--- src/rtl/fetch_stall_controller_pkg.sv ---
// fetch_stall_controller_pkg: shared types, opcodes and FSM states for the fetch stage
package fetch_stall_controller_pkg;
  typedef logic clock_t;
  typedef logic bool_t;
  typedef logic bool_reg_t;
  typedef logic [4:0] reg_id_t;
  typedef logic [4:0] reg_id_reg_t;
  typedef enum logic {RUN, HOLD} fetch_state_t;
  localparam logic [6:0] OP_BRANCH = 7'b1100011;
  localparam logic [6:0] OP_JAL = 7'b1101111;
  localparam logic [6:0] OP_JALR = 7'b1100111;
  localparam logic [6:0] OP_STORE = 7'b0100011;
  localparam logic [6:0] OP_LUI = 7'b0110111;
  localparam logic [6:0] OP_AUIPC = 7'b0010111;
  localparam logic [6:0] OP_OP = 7'b0110011;
  localparam logic [6:0] OP_OPIMM = 7'b0010011;
  localparam logic [6:0] OP_LOAD = 7'b0000011;
  localparam logic [31:0] NOP_WORD = 32'h0000_0013;
endpackage

--- src/rtl/instr_field_decode.sv ---
// instr_field_decode: register-id and branch extraction with per-format masking
module instr_field_decode
  import fetch_stall_controller_pkg::*;
(
  input  logic [31:0] instr,
  output logic [4:0]  rs1,
  output logic [4:0]  rs2,
  output logic [4:0]  rd,
  output logic        branch
);
  logic [6:0] op;
  bool_t use_rs1, use_rs2, use_rd;
  logic unused_bits;
  assign op = instr[6:0];
  assign use_rs1 = op inside {OP_JALR, OP_BRANCH, OP_STORE, OP_OP, OP_OPIMM, OP_LOAD};
  assign use_rs2 = op inside {OP_OP, OP_STORE, OP_BRANCH};
  assign use_rd = op inside {OP_JAL, OP_JALR, OP_LUI, OP_AUIPC, OP_OP, OP_OPIMM, OP_LOAD};
  assign branch = op inside {OP_BRANCH, OP_JAL, OP_JALR};
  assign rs1 = use_rs1 ? instr[19:15] : '0;
  assign rs2 = use_rs2 ? instr[24:20] : '0;
  assign rd = use_rd ? instr[11:7] : '0;
  assign unused_bits = ^{instr[31:25], instr[14:12]};
endmodule

--- src/rtl/fetch_stall_controller.sv ---
// fetch_stall_controller: PC/fetch with stall bubbles and redirects; FETCH_PERF_COUNTERS_EN adds counters
module fetch_stall_controller
  import fetch_stall_controller_pkg::*;
#(
  parameter int XLEN = 32,
  parameter logic [XLEN-1:0] RESET_PC = 32'h0000_0000,
  parameter logic [XLEN-1:0] NOP_WORD = 32'h0000_0013
) (
  input  logic            clk,
  input  logic            rst,
  input  logic            stall,
  input  logic            branch_taken,
  input  logic [XLEN-1:0] branch_target,
  input  logic [XLEN-1:0] imem_data,
  output logic [XLEN-1:0] imem_addr,
  output logic            is_stall,
  output logic [4:0]      rs1,
  output logic [4:0]      rs2,
  output logic [4:0]      rd,
  output logic            branch,
  output logic [XLEN-1:0] instr_out,
  output logic [XLEN-1:0] pc_out,
  output logic            instr_valid
`ifdef FETCH_PERF_COUNTERS_EN
  ,
  output logic [31:0]     stall_cycles,
  output logic [31:0]     bubble_count,
  output logic [31:0]     redirect_count
`endif
);
  fetch_state_t state;
  logic [XLEN-1:0] pc;
  logic [4:0] dec_rd;
  logic unused_target;
  instr_field_decode u_decode (
    .instr  (imem_data[31:0]),
    .rs1    (rs1),
    .rs2    (rs2),
    .rd     (dec_rd),
    .branch (branch)
  );
  // a stalled word is not issued, so it must not appear as a writer to the hazard unit
  assign rd = stall ? '0 : dec_rd;
  assign imem_addr = pc;
  assign is_stall = state == HOLD;
  assign unused_target = ^branch_target[1:0];
  always_ff @(posedge clk) begin
    if (rst) begin
      state <= RUN;
      pc <= RESET_PC;
      pc_out <= RESET_PC;
      instr_out <= NOP_WORD;
      instr_valid <= 1'b0;
    end else if (branch_taken) begin
      state <= RUN;
      pc <= {branch_target[XLEN-1:2], 2'b00};
      instr_out <= NOP_WORD;
      instr_valid <= 1'b0;
    end else if (stall) begin
      state <= HOLD;
      instr_out <= NOP_WORD;
      instr_valid <= 1'b0;
    end else begin
      state <= RUN;
      pc <= pc + XLEN'(4);
      pc_out <= pc;
      instr_out <= imem_data;
      instr_valid <= 1'b1;
    end
  end
`ifdef FETCH_PERF_COUNTERS_EN
  always_ff @(posedge clk) begin
    if (rst) begin
      stall_cycles <= '0;
      bubble_count <= '0;
      redirect_count <= '0;
    end else begin
      if (stall && !branch_taken && stall_cycles != '1) stall_cycles <= stall_cycles + 32'd1;
      if ((stall || branch_taken) && bubble_count != '1) bubble_count <= bubble_count + 32'd1;
      if (branch_taken && redirect_count != '1) redirect_count <= redirect_count + 32'd1;
    end
  end
`endif
endmodule

--- config.mk ---
export PLATFORM = ihp-sg13g2
export DESIGN_NAME = fetch_stall_controller
export DESIGN_NICKNAME = d
export VERILOG_FILES = /design/src/rtl/fetch_stall_controller_pkg.sv /design/src/rtl/instr_field_decode.sv /design/src/rtl/fetch_stall_controller.sv
export SDC_FILE = /design/constraint.sdc
export NUM_CORES = 1
export LEC_CHECK = 0
export ABC_AREA = 1
export BUFFER_PORTS_ARGS = -buffer_cell sg13g2_buf_2
export CAP_MARGIN = 10
export CORE_MARGIN = 30
export CORE_UTILIZATION = 40
export CTS_CLUSTER_SIZE = 8
export DETAILED_ROUTE_END_ITERATION = 7
export HOLD_SLACK_MARGIN = 0.03
export PLACE_DENSITY = 0.7
export SYNTH_ARGS = -nofsm -noshare
export SYNTH_HDL_FRONTEND = slang
export SYNTH_SLANG_ARGS = --single-unit
--- constraint.sdc ---
create_clock -name clk -period 2.8 [get_ports clk]
set_clock_uncertainty 0.2 [all_clocks]
set_input_delay 0.42 -clock clk [delete_from_list [all_inputs] [get_ports clk]]
set_output_delay 0.42 -clock clk [all_outputs]
set_load 0.02 [all_outputs]
==> results of run 1 <==
==> worst max-delay path: cells and delay by family (launching register included) <==
kind                   cells  cell delay, ns
buffers and inverters      2            0.15
DFF                        1            0.26
and+or+nand+nor           15            1.91
==> state kept, by name, summed over array words and instances, names as in the netlist <==
signal,count
imem_addr,30
instr_out,32
instr_valid,1
is_stall,1
pc_out,30
==> cells by family after synthesis <==
family	share of synthesized area
buffers and inverters	0.0852
and+or+nand+nor	0.172
AOI/OAI and AO/OA	0.146
DFF	0.594
other	0.00187
==> final cells by class <==
| type | count | area share |
|---|---|---|
| Clock buffer | 17 | 0.0688 |
| Clock inverter | 2 | 0.00100 |
| Inverter | 73 | 0.0407 |
| Multi-Input combinational cell | 277 | 0.227 |
| Sequential cell | 94 | 0.424 |
| Tie cell | 98 | 0.0653 |
| Timing Repair Buffer | 217 | 0.174 |
==> how the worst min path moves through the flow <==
stage / startpoint / end / slack [ns] / depth (start not counted)
finish: imem_data[25] / instr_out[25] / 0.08 / 2
global route: imem_data[29] / instr_out[29] / 0.05 / 2
CTS: imem_data[25] / instr_out[25] / 0.06 / 2
detailed placement: pc_out[31] / pc_out[31] / 0.13 / 2
global placement: pc_out[31] / pc_out[31] / 0.10 / 2
floorplan: pc_out[31] / pc_out[31] / 0.15 / 2
==> cells in the final DEF (no fill, tap or decap), drive strengths merged <==
cell	Yosys	final
nor2	50	50
buf	29	234
o21ai	37	37
nor2b	13	13
a21oi	52	52
nor4	1	1
nand3	32	32
nand4	4	4
and3	1	1
inv	73	75
a22oi	30	30
nand2b	2	2
dfrbpq	94	94
tielo	1	4
nor3	10	10
tiehi	1	94
nand2	45	45
==> what timing repair did <==
action                     in CTS  in global routing
cloned                          0                  0
gates resized for setup         0                  4
hold buffers                    0                  0
setup buffers                   1                  7
setup endpoints to repair       4                  5
pin swaps                       1                  5
==> power groups by stage <==
stage          Sequential (mW)  Combinational, mW  Clock (mW)
6_report                  1.92              0.257        1.26
3_5_place_dp              1.93              0.256           0
4_1_cts                   1.92              0.258        1.28
3_3_place_gp              1.93              0.252           0
2_1_floorplan             1.96              0.104           0
5_1_grt                   1.92              0.285        1.32
==> per-layer routing <==
layer   vias to the layer above  GRT usage  part of all wire
Metal3                       58      0.123              0.48
Metal4                        0          0             0.011
Metal2                     1760      0.166              0.51
Metal5                        -          0                 0
Metal1                     2144          -                 -
==> through the flow <==
stage | setup WS [ns] | instance area (sq um) | hold WS (ns) | utilization
2_1_floorplan | 0.208 | 8450 | 0.151 | -
3_5_place_dp | 0.000266 | 10100 | 0.126 | 0.533
4_1_cts | 0.0241 | 10800 | 0.0575 | 0.574
5_1_grt | 0.00999 | 10900 | 0.0509 | 0.577
3_3_place_gp | 0.0975 | 10100 | 0.105 | 0.533
6_report | 0.148 | 10900 | 0.0770 | 0.577
==> impl_results.md, run 1 <==
- Grt ovf: 0
- Final min period: 2.65 ns
- Final Power: 3.43 mW
- Clk slew on worst S/H paths: 0.03 ns
- DR pass1 iterations: 4
- I/O Pins: 182
- Status: finished, violations left
- Total die area: 39700 sq um
- Synth cell count leaders: dfrbpq_1, inv_1, a21oi_1
- Setup violators final: 0
- ANT nets after route: 0
- Yosys warns: 1
- DRT iter0 DRCs: 185
- Combinational power share: 0.075
- Metal4 wire len: 226 microns
- Core area: 18900 sq um
- Int Power: 2.84 mW
- Total track usage: 0.0712
- Vias: 3962
- Worst vdd ir: 0.00464 V
- Via-to-Cell Ratio: 5.09
- Yosys cell types: 24
- Fill count: 1062
- Top post-synthesis cells by area: dfrbpq_1, a21oi_1, inv_1, nor2_1, o21ai_1
- Width of the die: 199 microns
- Clock H-tree levels: 4
- Worst Setup End Kind: flip-flop
- Crit path largest cell delay: 0.26 ns
- Slew HR: 0.848
- FMAX: 377 MHz
- PortBufs: 175
- FP Rows: 36
- Slew Limit Fails: 0
- Non-filler cells, final: 778
- Multi-input logic area: 2470 sq um
- Initial Util: 0.411
- Predominant post-synthesis flop cell: dfrbpq_1
- Worst setup path endpoint: imem_addr[31]
- Cells after synthesis: 475
- Num CTS Buffers: 17
- Largest net degree at the start of global routing: 17
- Most instantiated library cell after synthesis: dfrbpq_1
- Die height: 199 microns
- Yosys top cell by area: dfrbpq_1
- Worst min-delay path class: input port to flip-flop
- Sw Ratio: 0.172
- Residual DRC: 0
- Final GP Congestion: 0.591
- FF+latch count, synth: 94
- Violated checks: max-fanout violations
- Drt total wl: 21500 microns
- Placed Cells: 751
- Metal2 wire length: 10900 microns
- Clock sink total: 94
- Clk Latency, worst-skew pair: 0.30 ns
- Routed WL per cell: 27.6 microns
- Switching Power: 0.590 mW
- R2R Path End: imem_addr[31]
- RSZ-0062 raised after global routing: no
- WL Metal3: 10300 microns
- Post-DP HPWL: 17900 microns
- Slowest-stage cell, CP: dfrbpq_2
- Number of global-route vias before repair: 4196
- Top cell by count, worst path: nor3_2
- Critical Path Source: imem_addr[4]
- Static Leak: 560 nW
- Pwr dens: 315 nW/um^2
- Sequential cell area: 4610 sq um
- Sequential share of power: 0.559
- Tapcells: 0
- Final Hold Viols: 0
- Internal reg-to-reg setup slack: 0.15 ns
- Fin crit share: 0.947
- Reg2Reg Launch Point: imem_addr[4]
- CP Data Arrival Time: 2.63 ns
- Max-fanout violation count: 1
- Setup TNS: 0 ns
- Worst-path cell chain: inv_16 -> nor3_2 -> nand4_1 -> nor3_2 -> nand4_1 -> buf_2 -> nor3_2 -> nand4_1 -> nor3_2 -> nand4_1 -> nor3_2 -> nand3_1 -> nor3_2 -> nand2_2 -> nand2_2 -> nor2b_2 -> nor2b_2
- Initial antenna violation count: 0
- CTS tree: done
- Worst setup SP type: flip-flop
- Mapped Area: 7750 sq um
- First-pass GRT wire length: 31000 microns
- Share of post-route cells with drive strength above 1: 0.272
- Seq/Total Area, Yosys: 0.594
- Synthesis-to-layout area growth: 40.5%
- Worst Path Required: 2.78 ns
- Avg Cell Area, Syn: 16.3 sq um
- Reg2Reg Depth: 17
- Nets: 846
- Top fanout value on the critical path: 4
- Clk buf depth: 2
- Max-capacitance violation count: 0
- Post-synth top area share: 0.594
- Actual slew at the worst max-slew pin: 0.382 ns
- N_diodes: 0
- Clk pwr share: 0.366
- Worst Setup Path Type: flip-flop to flip-flop
- Root Buffer: buf_8
No activity file was read; power rests on OpenSTA's default activity.
==> inputs of run 2 (changes only) <==
Settings changed: ABC_AREA 1 to not set.
==> run 2 against run 1 <==
Against the previous run:
- the run still ends with max-fanout violations unresolved
- power fell by 1.8%
- synthesized cell count fell by 6.3%
- worst setup slack improved by 0.66 ns
- synthesized area rose by 0.61%
- highest routed layer unchanged
- clock power barely moved
- maximum frequency rose by 33%
- sequential share of layout area rose by 0.082 points
- flip-flop and latch count did not move
==> impl_results.md, run 2 <==
- Reg with most FFs: instr_out
- Via-to-Cell Ratio: 5.04
- Top post-synthesis cells by area: dfrbpq_1, nand2_1, a21oi_1, and2_1, xor2_1
- Combinational power share: 0.064
- Top fanout value on the critical path: 5
- Hold Path Origin: imem_data[31]
- Clk buf depth: 2
- Max-fanout violation count: 1
- Final Hold Viols: 0
- Clock sink total: 94
- Sequential share of power: 0.565
- Tapcells: 0
- Slew HR: 0.824
- Predominant post-synthesis flop cell: dfrbpq_1
- Residual DRC: 0
- Synthesis-to-layout area growth: 39.2%
- Final min period: 1.99 ns
- Die height: 200 microns
- Most instantiated library cell after synthesis: dfrbpq_1
- WL Metal3: 9530 microns
- DRT iter0 DRCs: 173
- CP Buf/Inv Count: 2
- FMAX: 502 MHz
- Synth cell count leaders: dfrbpq_1, nand2_1, a21oi_1
- Commonest non-fill, non-tap cell in the layout: buf_2
- # hold bufs at CTS: 0
- Drt total wl: 20500 microns
- Slowest-stage cell, CP: nor4_1
- DR pass1 iterations: 4
- Width of the die: 200 microns
- Reg2Reg Depth: 6
- Nets: 808
- Top delay family on crit path: simple AND/OR/NAND/NOR gates
- Fin crit share: 0.712
- Number of global-route vias before repair: 3882
- Post-DP HPWL: 17400 microns
- Setup bufs post-CTS: 0
- Status: finished, violations left
- Yosys warns: 1
- Metal4 wire len: 342 microns
- FP Rows: 36
- WHS Endpoint: instr_out[31]
- Clk slew on worst S/H paths: 0.03 ns
- Total die area: 39800 sq um
- Actual slew at the worst max-slew pin: 0.442 ns
- Grt ovf: 0
- Sw Ratio: 0.164
- Internal reg-to-reg setup slack: 0.93 ns
- Violated checks: max-fanout violations
- Top cell by count, worst path: buf_2
- Total track usage: 0.0669
- I/O Pins: 182
- Crit path largest cell delay: 0.37 ns
- Num CTS Buffers: 17
- Worst Path Required: 2.18 ns
- Final Power: 3.37 mW
- Post-synth top area share: 0.591
- FF+latch count, synth: 94
- Worst Setup Path Type: input port to output port
- Metal2 wire length: 10600 microns
- Clock H-tree levels: 4
- Seq/Total Area, Yosys: 0.591
- PortBufs: 175
- Vias: 3732
- Static Leak: 566 nW
- Share of post-route cells with drive strength above 1: 0.264
- Worst Setup End Kind: output port
- Max-capacitance violation count: 0
- Pwr dens: 310 nW/um^2
- N_diodes: 0
- Core area: 18900 sq um
- Initial Util: 0.412
- Avg Cell Area, Syn: 17.5 sq um
- Yosys top cell by area: dfrbpq_1
- Hold path depth: 2
- Initial antenna violation count: 0
- Setup TNS: 0 ns
- Most frequent cells in the layout: buf_2, dfrbpq_1, tiehi, nand2_1, a21oi_1
- CTS tree: done
- R2R Path End: imem_addr[26]
- Max reg flops: 32
- Setup violators final: 0
- Final GP Congestion: 0.592
- Int Power: 2.81 mW
- Yosys cell types: 29
- Clk pwr share: 0.371
- Mapped Area: 7800 sq um
- Reg2Reg Launch Point: imem_addr[3]
- Worst min-delay path class: input port to flip-flop
- Worst vdd ir: 0.00423 V
- First-pass GRT wire length: 28800 microns
- Routed WL per cell: 27.6 microns
- Worst setup SP type: input port
- Post-CTS sizing: 0
- Final Util: 0.573
- ANT nets after route: 0
- Clk Latency, worst-skew pair: 0.29 ns
- Switching Power: 0.553 mW
- CP Data Arrival Time: 1.37 ns
- RSZ-0062 raised after global routing: no
- Worst-path cell chain: buf_2 -> nand2_1 -> or2_1 -> nor4_1 -> and2_1 -> buf_2
- Root Buffer: buf_8
- Cells after synthesis: 445
- Hold_ws: 0.0723 ns
- Slew Limit Fails: 0
- Largest net degree at the start of global routing: 17
-- run 2: layout make-up --
cell class / instances / area, sq um
tie cells: 98 / 711
repair buffers: 211 / 1850
inverters: 8 / 43.5
flip-flops and latches: 94 / 4600
multi-input cells: 310 / 2880
clock buffers: 17 / 749
fillers: 1054 / 8090
clock inverters: 2 / 10.9
-- run 2: stage by stage --
stage          area [sq um]  worst slack [ns]  instances
2_1_floorplan          8490              1.13        541
3_3_place_gp          10100             0.845        721
3_5_place_dp          10100             0.807        721
4_1_cts               10900             0.804        740
5_1_grt               10900             0.713        740
6_report              10900             0.806        740
-- run 2: logic make-up (layout without fill, tap and decap cells) --
kind of cell	Yosys count	after routing	share of synthesized area
AND/OR/NAND/NOR	205	205	0.229
flip-flops	94	94	0.591
AO/OA/AOI/OAI	79	79	0.0929
buffers and inverters	39	238	0.0377
XOR/XNOR	26	26	0.0484
other	2	98	0.00186
-- run 2: how the worst max path moves through the flow --
| stage | end | from | cells past startpoint |
|---|---|---|---|
| 2_1_floorplan | rs2[0] | imem_data[0] | 4 |
| 3_3_place_gp | rd[2] | imem_data[0] | 7 |
| 3_5_place_dp | rs2[0] | imem_data[0] | 6 |
| 4_1_cts | rs2[0] | imem_data[0] | 6 |
| 5_1_grt | rd[1] | imem_data[0] | 7 |
| 6_report | rs2[0] | imem_data[0] | 6 |
-- run 2: power by group through the flow --
stage          logic, mW  registers, mW  clock network (mW)
6_report           0.216           1.90                1.25
3_5_place_dp       0.217           1.92                   0
4_1_cts            0.217           1.90                1.28
3_3_place_gp       0.213           1.91                   0
2_1_floorplan     0.0857           1.94                   0
5_1_grt            0.239           1.91                1.32
-- run 2: per-layer routing --
layer | track usage | share of wire | up-vias
Metal1 | - | - | 2035
Metal2 | 0.161 | 0.52 | 1649
Metal3 | 0.112 | 0.47 | 48
Metal4 | 0 | 0.017 | 0
Metal5 | 0 | 0 | -
==> inputs of run 3 (changes only) <==
Clock period 2.8 ns to 2 ns, I/O delays scaled along.
==> run 3 against run 2 <==
Against the previous run:
- the run still ends with max-fanout violations unresolved
- non-clock buffer count is 69 higher
- flip-flop and latch count did not move
- register-to-register slack worse by 0.61 ns
- critical path depth down 1
- count of clock-buffer cells in the layout did not move
- cell count increased by 9.3%
- sequential power rose by 40%
- largest cell class unchanged
==> impl_results.md, run 3 (synthesized netlist as in run 2, its figures left out) <==
- Gr busiest metal: Metal2
- Synthesis-to-layout area growth: 53.4%
- Die height: 200 microns
- Worst min-delay path class: input port to flip-flop
- Post-Place Setup Slack: 0.243 ns
- Nets: 877
- Pwr dens: 401 nW/um^2
- Placed Cells: 726
- Post-DP HPWL: 17700 microns
- Worst Setup Path Type: input port to output port
- Crit path largest cell delay: 0.37 ns
- Fin crit share: 0.911
- FMAX: 549 MHz
- Top cell by count, worst path: buf_2
- Worst Path Required: 1.50 ns
- Width of the die: 200 microns
- Setup violators final: 0
- GR Metal2 Demand/Resource: 0.182
- Num CTS Buffers: 17
- Non-filler cells, final: 809
- Clock sink total: 94
- Slowest-stage cell, CP: dlygate4sd3_1
- Root Buffer: buf_8
- GR Util Metal3: 0.114
- PortBufs: 175
- CTS tree: done
- ANT nets after route: 0
- Vias: 4052
- Worst setup SP type: input port
- FP Rows: 36
- Actual slew at the worst max-slew pin: 0.426 ns
- Clock H-tree levels: 4
- Grt ovf: 0
- Via-to-Cell Ratio: 5.01
- Slew HR: 0.830
- Total die area: 39800 sq um
- Hold Path Origin: branch_taken
- Top fanout value on the critical path: 7
- Final Util: 0.631
- Setup bufs post-CTS: 0
- Reg2Reg Launch Point: imem_addr[4]
- Violated checks: max-fanout violations
- # hold bufs at CTS: 64
- Final Power: 4.80 mW
- Worst-path cell chain: dlygate4sd3_1 -> buf_2 -> a21oi_1 -> and2_1 -> buf_2
- Status: finished, violations left
- Final min period: 1.82 ns
- Initial antenna violation count: 0
- Placed Area: 10200 sq um
- Max-fanout violation count: 1
- DR pass1 iterations: 4
- Max-capacitance violation count: 0
- Fill count: 966
- RSZ-0062 raised after global routing: no
- Total track usage: 0.0722
- Final worst slack: 0.178 ns
- Most frequent cells in the layout: buf_2, dfrbpq_1, tiehi, nand2_1, dlygate4sd3_1
- Share of post-route cells with drive strength above 1: 0.248
- Number of global-route vias before repair: 4211
- Reg with most FFs: instr_out
- Slew Limit Fails: 0
- GR Metal4 Demand/Resource: 0
- Commonest non-fill, non-tap cell in the layout: buf_2
- I/O Pins: 182
- Worst vdd ir: 0.00745 V
- N_diodes: 0
- Final Hold Viols: 0
- Max reg flops: 32
- Post-CTS sizing: 0
- Hold_ws: 0.0596 ns
- Drt total wl: 21900 microns
- Worst Setup End Kind: output port
- DRT iter0 DRCs: 189
- Clk buf depth: 2
- First-pass GRT wire length: 31100 microns
- Tapcells: 0
- Final GP Congestion: 0.589
- Setup TNS: 0 ns
- Critical Path Source: stall
- Residual DRC: 0
- Routed WL per cell: 27.1 microns
- Design Area, Final: 12000 sq um
- Clk Latency, worst-skew pair: 0.29 ns
- Largest net degree at the start of global routing: 17
- Clk slew on worst S/H paths: 0.03 ns
- Core area: 18900 sq um
- Static Leak: 522 nW
- CP Data Arrival Time: 1.32 ns
- Initial Util: 0.412
-- run 3: cell count changes in the layout (fill, tap and decap cells not counted), sizes merged --
cell	delta
buf	+5
dlygate4sd3	+64
-- run 3: layer usage --
metal / wire length [microns] / vias up
Metal1: - / 2183
Metal4: 347 / 0
Metal2: 11900 / 1813
Metal5: 0 / -
Metal3: 9700 / 56
-- run 3: worst paths after layout --
path | to | slack [ns] | cells past startpoint
max | rd[3] | 0.18 | 5
min | imem_addr[12] | 0.06 | 3
max reg2reg | imem_addr[26] | 0.32 | 6
min reg2reg | pc_out[29] | 0.09 | 2
-- run 3: cell type report --
class	count	area, sq um	share of cell area
Clock buffer	17	749	0.0627
Clock inverter	2	10.9	0.000910
Inverter	8	43.5	0.00364
Multi-Input combinational cell	310	2880	0.241
Sequential cell	94	4600	0.385
Tie cell	98	711	0.0595
Timing Repair Buffer	280	2960	0.247
-- run 3: critical path: cells and delay by family --
kind	cells	cell delay, ns
and+or+nand+nor	1	0.16
buffers and inverters	3	0.61
AOI/OAI and AO/OA	1	0.25
-- run 3: power by group --
part,switching [mW],internal [mW]
Clock,0.554,1.20
Combinational,0.199,0.187
Sequential,0.0411,2.62
